--- config.mk ---
export PLATFORM = ihp-sg13g2
export DESIGN_NAME = uart_tx_flat
export DESIGN_NICKNAME = d
export VERILOG_FILES = /design/src/rtl/uart_tx_if.sv /design/src/rtl/uart_tx.sv /design/src/flat_wrapper.sv
export SDC_FILE = /design/constraint.sdc
export NUM_CORES = 1
export LEC_CHECK = 0
export ABC_CLOCK_PERIOD_IN_PS = 1600
export BUFFER_PORTS_ARGS = -buffer_cell sg13g2_buf_2
export CAP_MARGIN = 20
export CORE_MARGIN = 18
export CORE_UTILIZATION = 53
export CTS_CLUSTER_SIZE = 5
export DETAILED_ROUTE_END_ITERATION = 10
export PLACE_DENSITY = 0.82
export SKIP_CTS_REPAIR_TIMING = 1
export SKIP_LAST_GASP = 1
export SYNTH_ARGS = -nofsm -noshare
export SYNTH_HDL_FRONTEND = slang
export SYNTH_SLANG_ARGS = --single-unit
export TNS_END_PERCENT = 5
--- constraint.sdc ---
create_clock -name clk_i -period 1.6 [get_ports clk_i]
set_clock_uncertainty 0.05 [all_clocks]
set_input_delay 0.32 -clock clk_i [delete_from_list [all_inputs] [get_ports clk_i]]
set_output_delay 0.32 -clock clk_i [all_outputs]
set_load 0.02 [all_outputs]
--- src/rtl/uart_tx_if.sv ---
// uart_tx_if: byte valid/ready handshake between a producer and the UART transmitter
interface uart_tx_if;
    logic [7:0] data_i;
    logic       valid_i;
    logic       ready_o;
    modport master (output data_i, valid_i, input ready_o);
    modport slave (input data_i, valid_i, output ready_o);
endinterface

--- src/rtl/uart_tx.sv ---
// uart_tx: FIFO-buffered 8-bit serial transmitter with optional parity and 1 or 2 stop bits
module uart_tx #(
    parameter int   CLK_FREQ   = 25000000,
    parameter int   BAUD_RATE  = 115200,
    parameter logic IF_PARITY  = 1'b0,
    parameter logic PARITY_ODD = 1'b0,
    parameter int   STOP_BITS  = 1,
    parameter int   FIFO_DEPTH = 4
) (
    input  logic                        clk_i,
    input  logic                        rst_i,
    uart_tx_if.slave                    bus,
    output logic                        tx_o,
    output logic                        busy_o,
    output logic [$clog2(FIFO_DEPTH):0] level_o
);
    localparam int BAUD_DIV = CLK_FREQ / BAUD_RATE;
    localparam int BW = BAUD_DIV > 1 ? $clog2(BAUD_DIV) : 1;
    localparam int AW = $clog2(FIFO_DEPTH);
    localparam logic [BW-1:0] BAUD_LAST = BW'(BAUD_DIV - 1);
    localparam logic [2:0] STOP_LAST = 3'(STOP_BITS - 1);
    localparam logic [2:0] IDLE = 3'd0, START = 3'd1, DATA = 3'd2, PARITY = 3'd3, STOP = 3'd4;

    logic [7:0]    mem [FIFO_DEPTH];
    logic [AW-1:0] wr_ptr, rd_ptr;
    logic [2:0]    state;
    logic [BW-1:0] baud_cnt;
    logic [2:0]    bit_cnt;
    logic [7:0]    shift;
    logic          parity;
    logic          push, pop, bit_end, frame_end;

    assign bus.ready_o = !rst_i && (level_o < (AW+1)'(FIFO_DEPTH));
    assign push = bus.valid_i && bus.ready_o;
    assign bit_end = baud_cnt == BAUD_LAST;
    assign frame_end = state == STOP && bit_end && bit_cnt == STOP_LAST;
    assign pop = |level_o && (state == IDLE || frame_end);

    // Byte storage; entries are only read while level_o says they hold data, so no reset
    always_ff @(posedge clk_i)
        if (push) mem[wr_ptr] <= bus.data_i;

    // FIFO pointers and occupancy; a simultaneous push and pop leaves the level unchanged
    always_ff @(posedge clk_i)
        if (rst_i) begin
            wr_ptr  <= '0;
            rd_ptr  <= '0;
            level_o <= '0;
        end else begin
            wr_ptr  <= wr_ptr + AW'(push);
            rd_ptr  <= rd_ptr + AW'(pop);
            level_o <= level_o + (AW+1)'(push) - (AW+1)'(pop);
        end

    // Frame sequencer; the last stop cycle pops straight into START so queued frames abut
    always_ff @(posedge clk_i)
        if (rst_i) begin
            state    <= IDLE;
            baud_cnt <= '0;
            bit_cnt  <= '0;
            shift    <= '0;
            parity   <= 1'b0;
        end else begin
            baud_cnt <= (state == IDLE || bit_end) ? '0 : baud_cnt + 1'b1;
            if (pop) begin
                shift  <= mem[rd_ptr];
                parity <= ^mem[rd_ptr] ^ PARITY_ODD;
            end else if (state == DATA && bit_end) begin
                shift <= shift >> 1;
            end
            case (state)
                IDLE:    if (pop) state <= START;
                START:   if (bit_end) state <= DATA;
                DATA:    if (bit_end) begin
                    bit_cnt <= bit_cnt + 1'b1;
                    if (bit_cnt == 3'd7) state <= IF_PARITY ? PARITY : STOP;
                end
                PARITY:  if (bit_end) state <= STOP;
                STOP:    if (bit_end) begin
                    bit_cnt <= frame_end ? '0 : bit_cnt + 1'b1;
                    if (frame_end) state <= pop ? START : IDLE;
                end
                default: state <= IDLE;
            endcase
        end

    // Line level and busy flag follow the state one cycle later, keeping tx_o a pure register
    always_ff @(posedge clk_i)
        if (rst_i) begin
            tx_o   <= 1'b1;
            busy_o <= 1'b0;
        end else begin
            tx_o   <= state == START ? 1'b0 : state == DATA ? shift[0] : state == PARITY ? parity : 1'b1;
            busy_o <= state != IDLE || |level_o;
        end
endmodule

--- src/flat_wrapper.sv ---
// flat-port wrapper written by rule: the top's interface ports become plain ports
module uart_tx_flat 
#(
    parameter int   CLK_FREQ   = 25000000,
    parameter int   BAUD_RATE  = 115200,
    parameter logic IF_PARITY  = 1'b0,
    parameter logic PARITY_ODD = 1'b0,
    parameter int   STOP_BITS  = 1,
    parameter int   FIFO_DEPTH = 4
)
  (clk_i, rst_i, tx_o, busy_o, level_o, bus_data_i, bus_valid_i, bus_ready_o);
  uart_tx_if bus_i ();
  input  logic clk_i;
  input  logic rst_i;
  output logic tx_o;
  output logic busy_o;
  output logic [$clog2(FIFO_DEPTH):0] level_o;
  input wire logic [$bits(bus_i.data_i)-1:0] bus_data_i;
  input wire logic [$bits(bus_i.valid_i)-1:0] bus_valid_i;
  output wire logic [$bits(bus_i.ready_o)-1:0] bus_ready_o;
  assign bus_i.data_i = bus_data_i;
  assign bus_i.valid_i = bus_valid_i;
  assign bus_ready_o = bus_i.ready_o;
  uart_tx #(.CLK_FREQ(CLK_FREQ), .BAUD_RATE(BAUD_RATE), .IF_PARITY(IF_PARITY), .PARITY_ODD(PARITY_ODD), .STOP_BITS(STOP_BITS), .FIFO_DEPTH(FIFO_DEPTH)) u_core (.clk_i(clk_i), .rst_i(rst_i), .bus(bus_i), .tx_o(tx_o), .busy_o(busy_o), .level_o(level_o));
endmodule
==> impl_metrics.toml, run 1 <==
[synth]
synth_top_area_cell = "dfrbpq_1"
syn_area_per_cell_um2 = 21.32
synth.distinct_cells = 37
yosysTopAreaCellShare_pct = 55.28
synthCells = 266
ys_ff_latch = 64
synth_most_common_cell = "dfrbpq_1"
yosysSeqAreaShare_pct = 55.28
synth_area_leaders = "dfrbpq_1, mux2_1, mux4_1, a21oi_1, xnor2_1"
yosys_warnings = 1
synthesis.area_um2 = 5672
yosys-top-cells-count = "dfrbpq_1, mux2_1, nor2_1"
synth_ff_type = "dfrbpq_1"

[floorplan]
pin_count = 17
row_count = 27
tap_cells = 0
die_w_um = 139.5
core_area_um2 = 10530
die_area_um2 = 19450
initial_core_util_pct = 53.85
die_y_um = 139.5

[clocking]
cts_htree_levels = 4
insertion_delay_ns = 0.33
root_buffer = "buf_4"
cts_sinks = 64
cts_tree = "built"
clockBufferDepth = 2
path_clk_slew_ns = 0.03
numCtsBuffers = 17

[sta]
worst_slew_pin_slew_ns = 0.2837
hold_viol_final = 0
grt_setup_unrepaired = "no"
final_max_slew_viol_count = 0
min_period_over_period_pct = 86.59
finalCriticalPeriod_ns = 1.385
fmax_mhz = 721.8
timing.slew.headroom_pct = 88.69
setup-tns-final_ns = 0
drv_fanout = 1
setup_viol = 0

[routing]
drt_iter0_drc = 114
drcViolationCount = 0
route.final.wire_length_um = 8246
num_vias = 2124
wire_per_inst_um = 22.53
dr.pass1.iters = 4
vias_per_cell = 5.803
ant_nets = 0

[global_route]
grt_overflow = 0
grt_max_degree = 17
first_global_vias = 2295
track_usage_pct = 6.509
antenna_found_initial = 0
grt_pass1_wl_um = 14100

[power_and_ir_drop]
power_leakage_nw = 278.9
powerDensity_nw_per_um2 = 652.2
peakVddDrop_mv = 7.122

[job]
maxCapViolations = 0

[setup_path]
crit_fanout = 8
critPathRequiredTime_ns = 1.76
crit_path_end_kind = "register"
worstPathArrival_ns = 1.54
cp-start-kind = "register"
crit_type = "register to register"

[status]
outcome = "finished with violations"
violations = "max-fanout violations"

[cells_and_area]
drive_gt1_share_pct = 12.02
antennaDiodeCount = 0
area_growth_syn_to_layout_pct = 17.31
design_area_um2 = 6653
final_cell_count_no_fill = 366
nets = 379

[placed_design]
dpl.hpwl_um = 6165
portBuffers = 16
place.gp.congestion = 0.4567
post_dp_cell_area_um2 = 6261
dp.cells = 349

[min_path]
hp-class = "input pin to register"
[cells in the final DEF (no fill, tap or decap), types with 2 or more instances in the layout]
cell / netlist / layout
a21oi_1: 20 / 20
a22oi_1: 7 / 7
and4_1: 3 / 3
buf_1: 5 / 13
buf_2: 2 / 17
buf_8: 3 / 17
dfrbpq_1: 64 / 64
inv_1: 5 / 5
mux2_1: 35 / 35
mux4_1: 8 / 8
nand2_1: 21 / 21
nand3_1: 6 / 6
nand4_1: 6 / 6
nor2_1: 23 / 23
nor2b_1: 2 / 2
nor2b_2: 2 / 2
nor3_1: 5 / 5
nor3_2: 2 / 2
o21ai_1: 9 / 9
or2_1: 2 / 2
tiehi: 1 / 64
xnor2_1: 12 / 12
xor2_1: 9 / 9
[critical path, stage by stage, from the launching register on]
cell      delay (ns)
dfrbpq_1        0.21
nor2b_2         0.13
and4_1          0.25
a21o_2          0.15
buf_1           0.17
a21oi_2         0.17
nand2_1         0.07
a21oi_1         0.07
[per-stage QoR]
stage	total power, mW	hold slack [ns]	utilization (%)	worst slack (ns)
after floorplan	3.054	0.2282	-	0.3195
after global placement	3.156	0.2401	59.45	0.2512
after detailed placement	3.181	0.2467	59.45	0.2341
after CTS	4.368	0.1006	63.17	0.2138
after global routing	4.515	0.09572	63.17	0.1037
final	4.339	0.1060	63.17	0.2146
[worst paths after layout]
path	from	slack, ns	cells past startpoint	end
max reg2reg	u_core.baud_cnt[3]	0.21	7	u_core.shift[6]
min	rst_i	0.11	2	u_core.busy_o
min reg2reg	u_core.shift[0]	0.25	2	u_core.shift[0]
max	u_core.baud_cnt[3]	0.21	7	u_core.shift[6]
[per-layer routing]
metal	vias to the layer above	GRT usage, %	wire length, um
Metal3	36	8.959	3215
Metal2	943	18.28	4847
Metal4	0	0	183
Metal1	1145	-	-
Metal5	-	0	0
[cell type report]
cell class	count	area, um2
fillers	514	3879
multi-input cells	185	2362
inverters	5	27.22
tie cells	64	464.5
flip-flops and latches	64	3135
clock buffers	17	391.9
repair buffers	31	272.2
[report_power, final]
part,internal (mW),switching (mW)
combinational,0.304,0.215
clock,0.752,0.425
sequential,2.54,0.108
total,3.59,0.747
[sequential cells by signal, summed over array words and instances, names as in the netlist]
register	cells
u_core.wr_ptr	2
u_core.busy_o	1
u_core.tx_o	1
u_core.parity	1
u_core.bit_cnt	3
u_core.mem	32
u_core.shift	8
u_core.rd_ptr	2
u_core.baud_cnt	8
u_core.level_o	3
u_core.state	3
[cells by family after synthesis]
group / after synthesis / synth area share [%]
xor+xnor: 21 / 5.375
compound gates: 40 / 6.969
mux: 43 / 16.57
flops: 64 / 55.28
simple gates: 81 / 12.73
other cells: 1 / 0.1280
buf+inv: 16 / 2.943
Power figures use the tool's default switching activity.
==> run 2: changes to the inputs <==
- ABC_AREA: unset -> 1
==> run 2 against run 1 <==
Compared with the run above: the run still ends with max-fanout violations unresolved; combinational power rose by 58%; non-clock buffer count rose by 5; clock power barely moved; worst setup slack got worse by 0.061 ns; clock-buffer cell count did not move; global-route usage rose by 0.49 points; area after synthesis rose by 0.54%; worst hold slack improved by 0.0044 ns; critical path depth rose by 5.
==> impl_metrics.toml, run 2 <==
[status]
outcome = "finished with violations"
violations = "max-fanout violations"

[global_route]
grt_overflow = 0
metal2_usage_pct = 19.34
first_global_vias = 2604
grt_max_degree = 17
metal3_usage_pct = 9.816
track_usage_pct = 6.995
antenna_found_initial = 0
metal4_usage_pct = 0.07234
grt_pass1_wl_um = 15250
grt_busiest_layer = "Metal2"

[floorplan]
pin_count = 17
die_w_um = 139.7
die_y_um = 139.7
row_count = 27
die_area_um2 = 19520
initial_core_util_pct = 54.14
tap_cells = 0
core_area_um2 = 10530

[cells_and_area]
most-common-layout-cells = "nand2_1, dfrbpq_1, tiehi, o21ai_1, inv_1"
reg_top3 = "u_core.mem: 32 flops, u_core.baud_cnt: 8 flops, u_core.shift: 8 flops"
largest_register_ffs = 32
layout_commonest_cell = "nand2_1"
nets = 490
top_register = "u_core.mem"
design_area_um2 = 6735
drive_gt1_share_pct = 12.37
nFillCells = 543
area_growth_syn_to_layout_pct = 18.10
antennaDiodeCount = 0
postLayoutCoreUtil_pct = 63.94

[sta]
timing.slew.headroom_pct = 88.18
min_period_over_period_pct = 90.43
setup_viol = 0
drv_fanout = 1
fmax_mhz = 691.2
final_max_slew_viol_count = 0
grt_setup_unrepaired = "no"
worst_slew_pin_slew_ns = 0.2964
hold_ws_ns = 0.1104
hold_viol_final = 0
finalCriticalPeriod_ns = 1.447
setup-tns-final_ns = 0

[synth]
synth_area_leaders = "dfrbpq_1, nand2_1, o21ai_1, nor2_1, nand3_1"
synth_compound_area_share_pct = 11.39
yosys.area_share.simple_pct = 25.90
syn_area_per_cell_um2 = 15.25
yosysTopAreaCellShare_pct = 54.98
synth_top_area_cell = "dfrbpq_1"
synth_mux_area_share_pct = 0
synth_ff_type = "dfrbpq_1"
yosys-top-cells-count = "nand2_1, dfrbpq_1, o21ai_1"
synth-xor-area-share_pct = 1.527
yosys_warnings = 1
synthesis.area_um2 = 5703
synthCells = 374
synth.distinct_cells = 27
ys_ff_latch = 64
yosysSeqAreaShare_pct = 54.98
synth_comb_area_leader = "simple AND/OR/NAND/NOR gates"
synth_most_common_cell = "nand2_1"

[power_and_ir_drop]
powerDensity_nw_per_um2 = 683.7
power_leakage_nw = 269.0
peakVddDrop_mv = 7.351

[clocking]
cts_sinks = 64
path_clk_slew_ns = 0.03
numCtsBuffers = 17
insertion_delay_ns = 0.33
root_buffer = "buf_4"
cts_tree = "built"
clockBufferDepth = 2
cts_htree_levels = 4

[routing]
num_vias = 2609
ant_nets = 0
vias_per_cell = 5.470
wire_per_inst_um = 19.39
drcViolationCount = 0
route.final.wire_length_um = 9249
dr.pass1.iters = 4
drt_iter0_drc = 171

[placed_design]
dpl.hpwl_um = 7091
post_dp_cell_area_um2 = 6321
portBuffers = 16
place.gp.congestion = 0.4626

[setup_path]
worstPathArrival_ns = 1.60
crit_path_end = "u_core.shift[4]"
reg2reg_depth = 12
cp-start-kind = "register"
critPathRequiredTime_ns = 1.75
critPathLaunch = "u_core.baud_cnt[7]"
r2r_start = "u_core.baud_cnt[7]"
crit_fanout = 7
crit_type = "register to register"
crit_path_end_kind = "register"
reg2reg_to = "u_core.shift[4]"
rrSetupSlack_ns = 0.15

[min_path]
hold_depth = 2
hp-class = "input pin to register"

[job]
maxCapViolations = 0
==> run 2: changes by cell type after synthesis, moves of 7 or more <==
| cell | delta |
|---|---|
| inv_1 | +29 |
| mux2_1 | -35 |
| mux4_1 | -8 |
| nand2_1 | +74 |
| nand2_2 | +9 |
| nand3_1 | +15 |
| nor3_1 | +9 |
| o21ai_1 | +32 |
| xnor2_1 | -8 |
| xor2_1 | -7 |
==> run 2: how the worst min path moves through the flow <==
stage,startpoint,to
CTS,rst_i,u_core.level_o[2]
detailed placement,u_core.baud_cnt[0],u_core.baud_cnt[0]
floorplan,u_core.baud_cnt[0],u_core.baud_cnt[0]
finish,rst_i,u_core.level_o[2]
global placement,u_core.baud_cnt[0],u_core.baud_cnt[0]
global route,rst_i,u_core.level_o[2]
==> run 2: layer usage <==
metal / part of all wire [%] / routed length, um
Metal5: 0.011 / 1
Metal3: 39 / 3644
Metal4: 3.6 / 334
Metal2: 57 / 5268
==> run 2: cell families after synthesis <==
kind of cell,count (synthesis)
DFF,64
other,1
buffers and inverters,52
AOI/OAI and AO/OA,69
xor gates and xnor gates,6
and+or+nand+nor,182
==> run 2: layout make-up <==
class | count | area [um2] | area share [%]
Clock buffer | 17 | 391.9 | 5.819
Inverter | 39 | 225.0 | 3.341
Multi-Input combinational cell | 257 | 2214 | 32.87
Sequential cell | 64 | 3135 | 46.55
Tie cell | 64 | 464.5 | 6.897
Timing Repair Buffer | 36 | 304.8 | 4.526
==> run 2: power breakdown <==
| group | switching [mW] | internal (mW) | total, mW |
|---|---|---|---|
| logic | 0.518 | 0.300 | 0.818 |
| registers | 0.103 | 2.51 | 2.61 |
| clock network | 0.420 | 0.752 | 1.17 |
| total | 1.04 | 3.56 | 4.60 |
==> run 2: worst max-delay path, cell delays in order, from the launching register on <==
cell	delay, ns
dfrbpq_1	0.21
inv_2	0.04
nor2_2	0.05
nand2_2	0.06
nor2_2	0.12
nand3_1	0.11
buf_4	0.10
nand2_2	0.04
nand2_2	0.09
inv_2	0.07
buf_1	0.17
a22oi_1	0.10
a21oi_1	0.09
==> run 2: metrics by stage <==
step / std cells / setup WS, ns / power, mW
2_1_floorplan: 437 / 0.2757 / 3.247
3_3_place_gp: 458 / 0.2117 / 3.403
3_5_place_dp: 458 / 0.1408 / 3.448
4_1_cts: 475 / 0.1290 / 4.632
5_1_grt: 477 / 0.01548 / 4.841
6_report: 477 / 0.1531 / 4.605
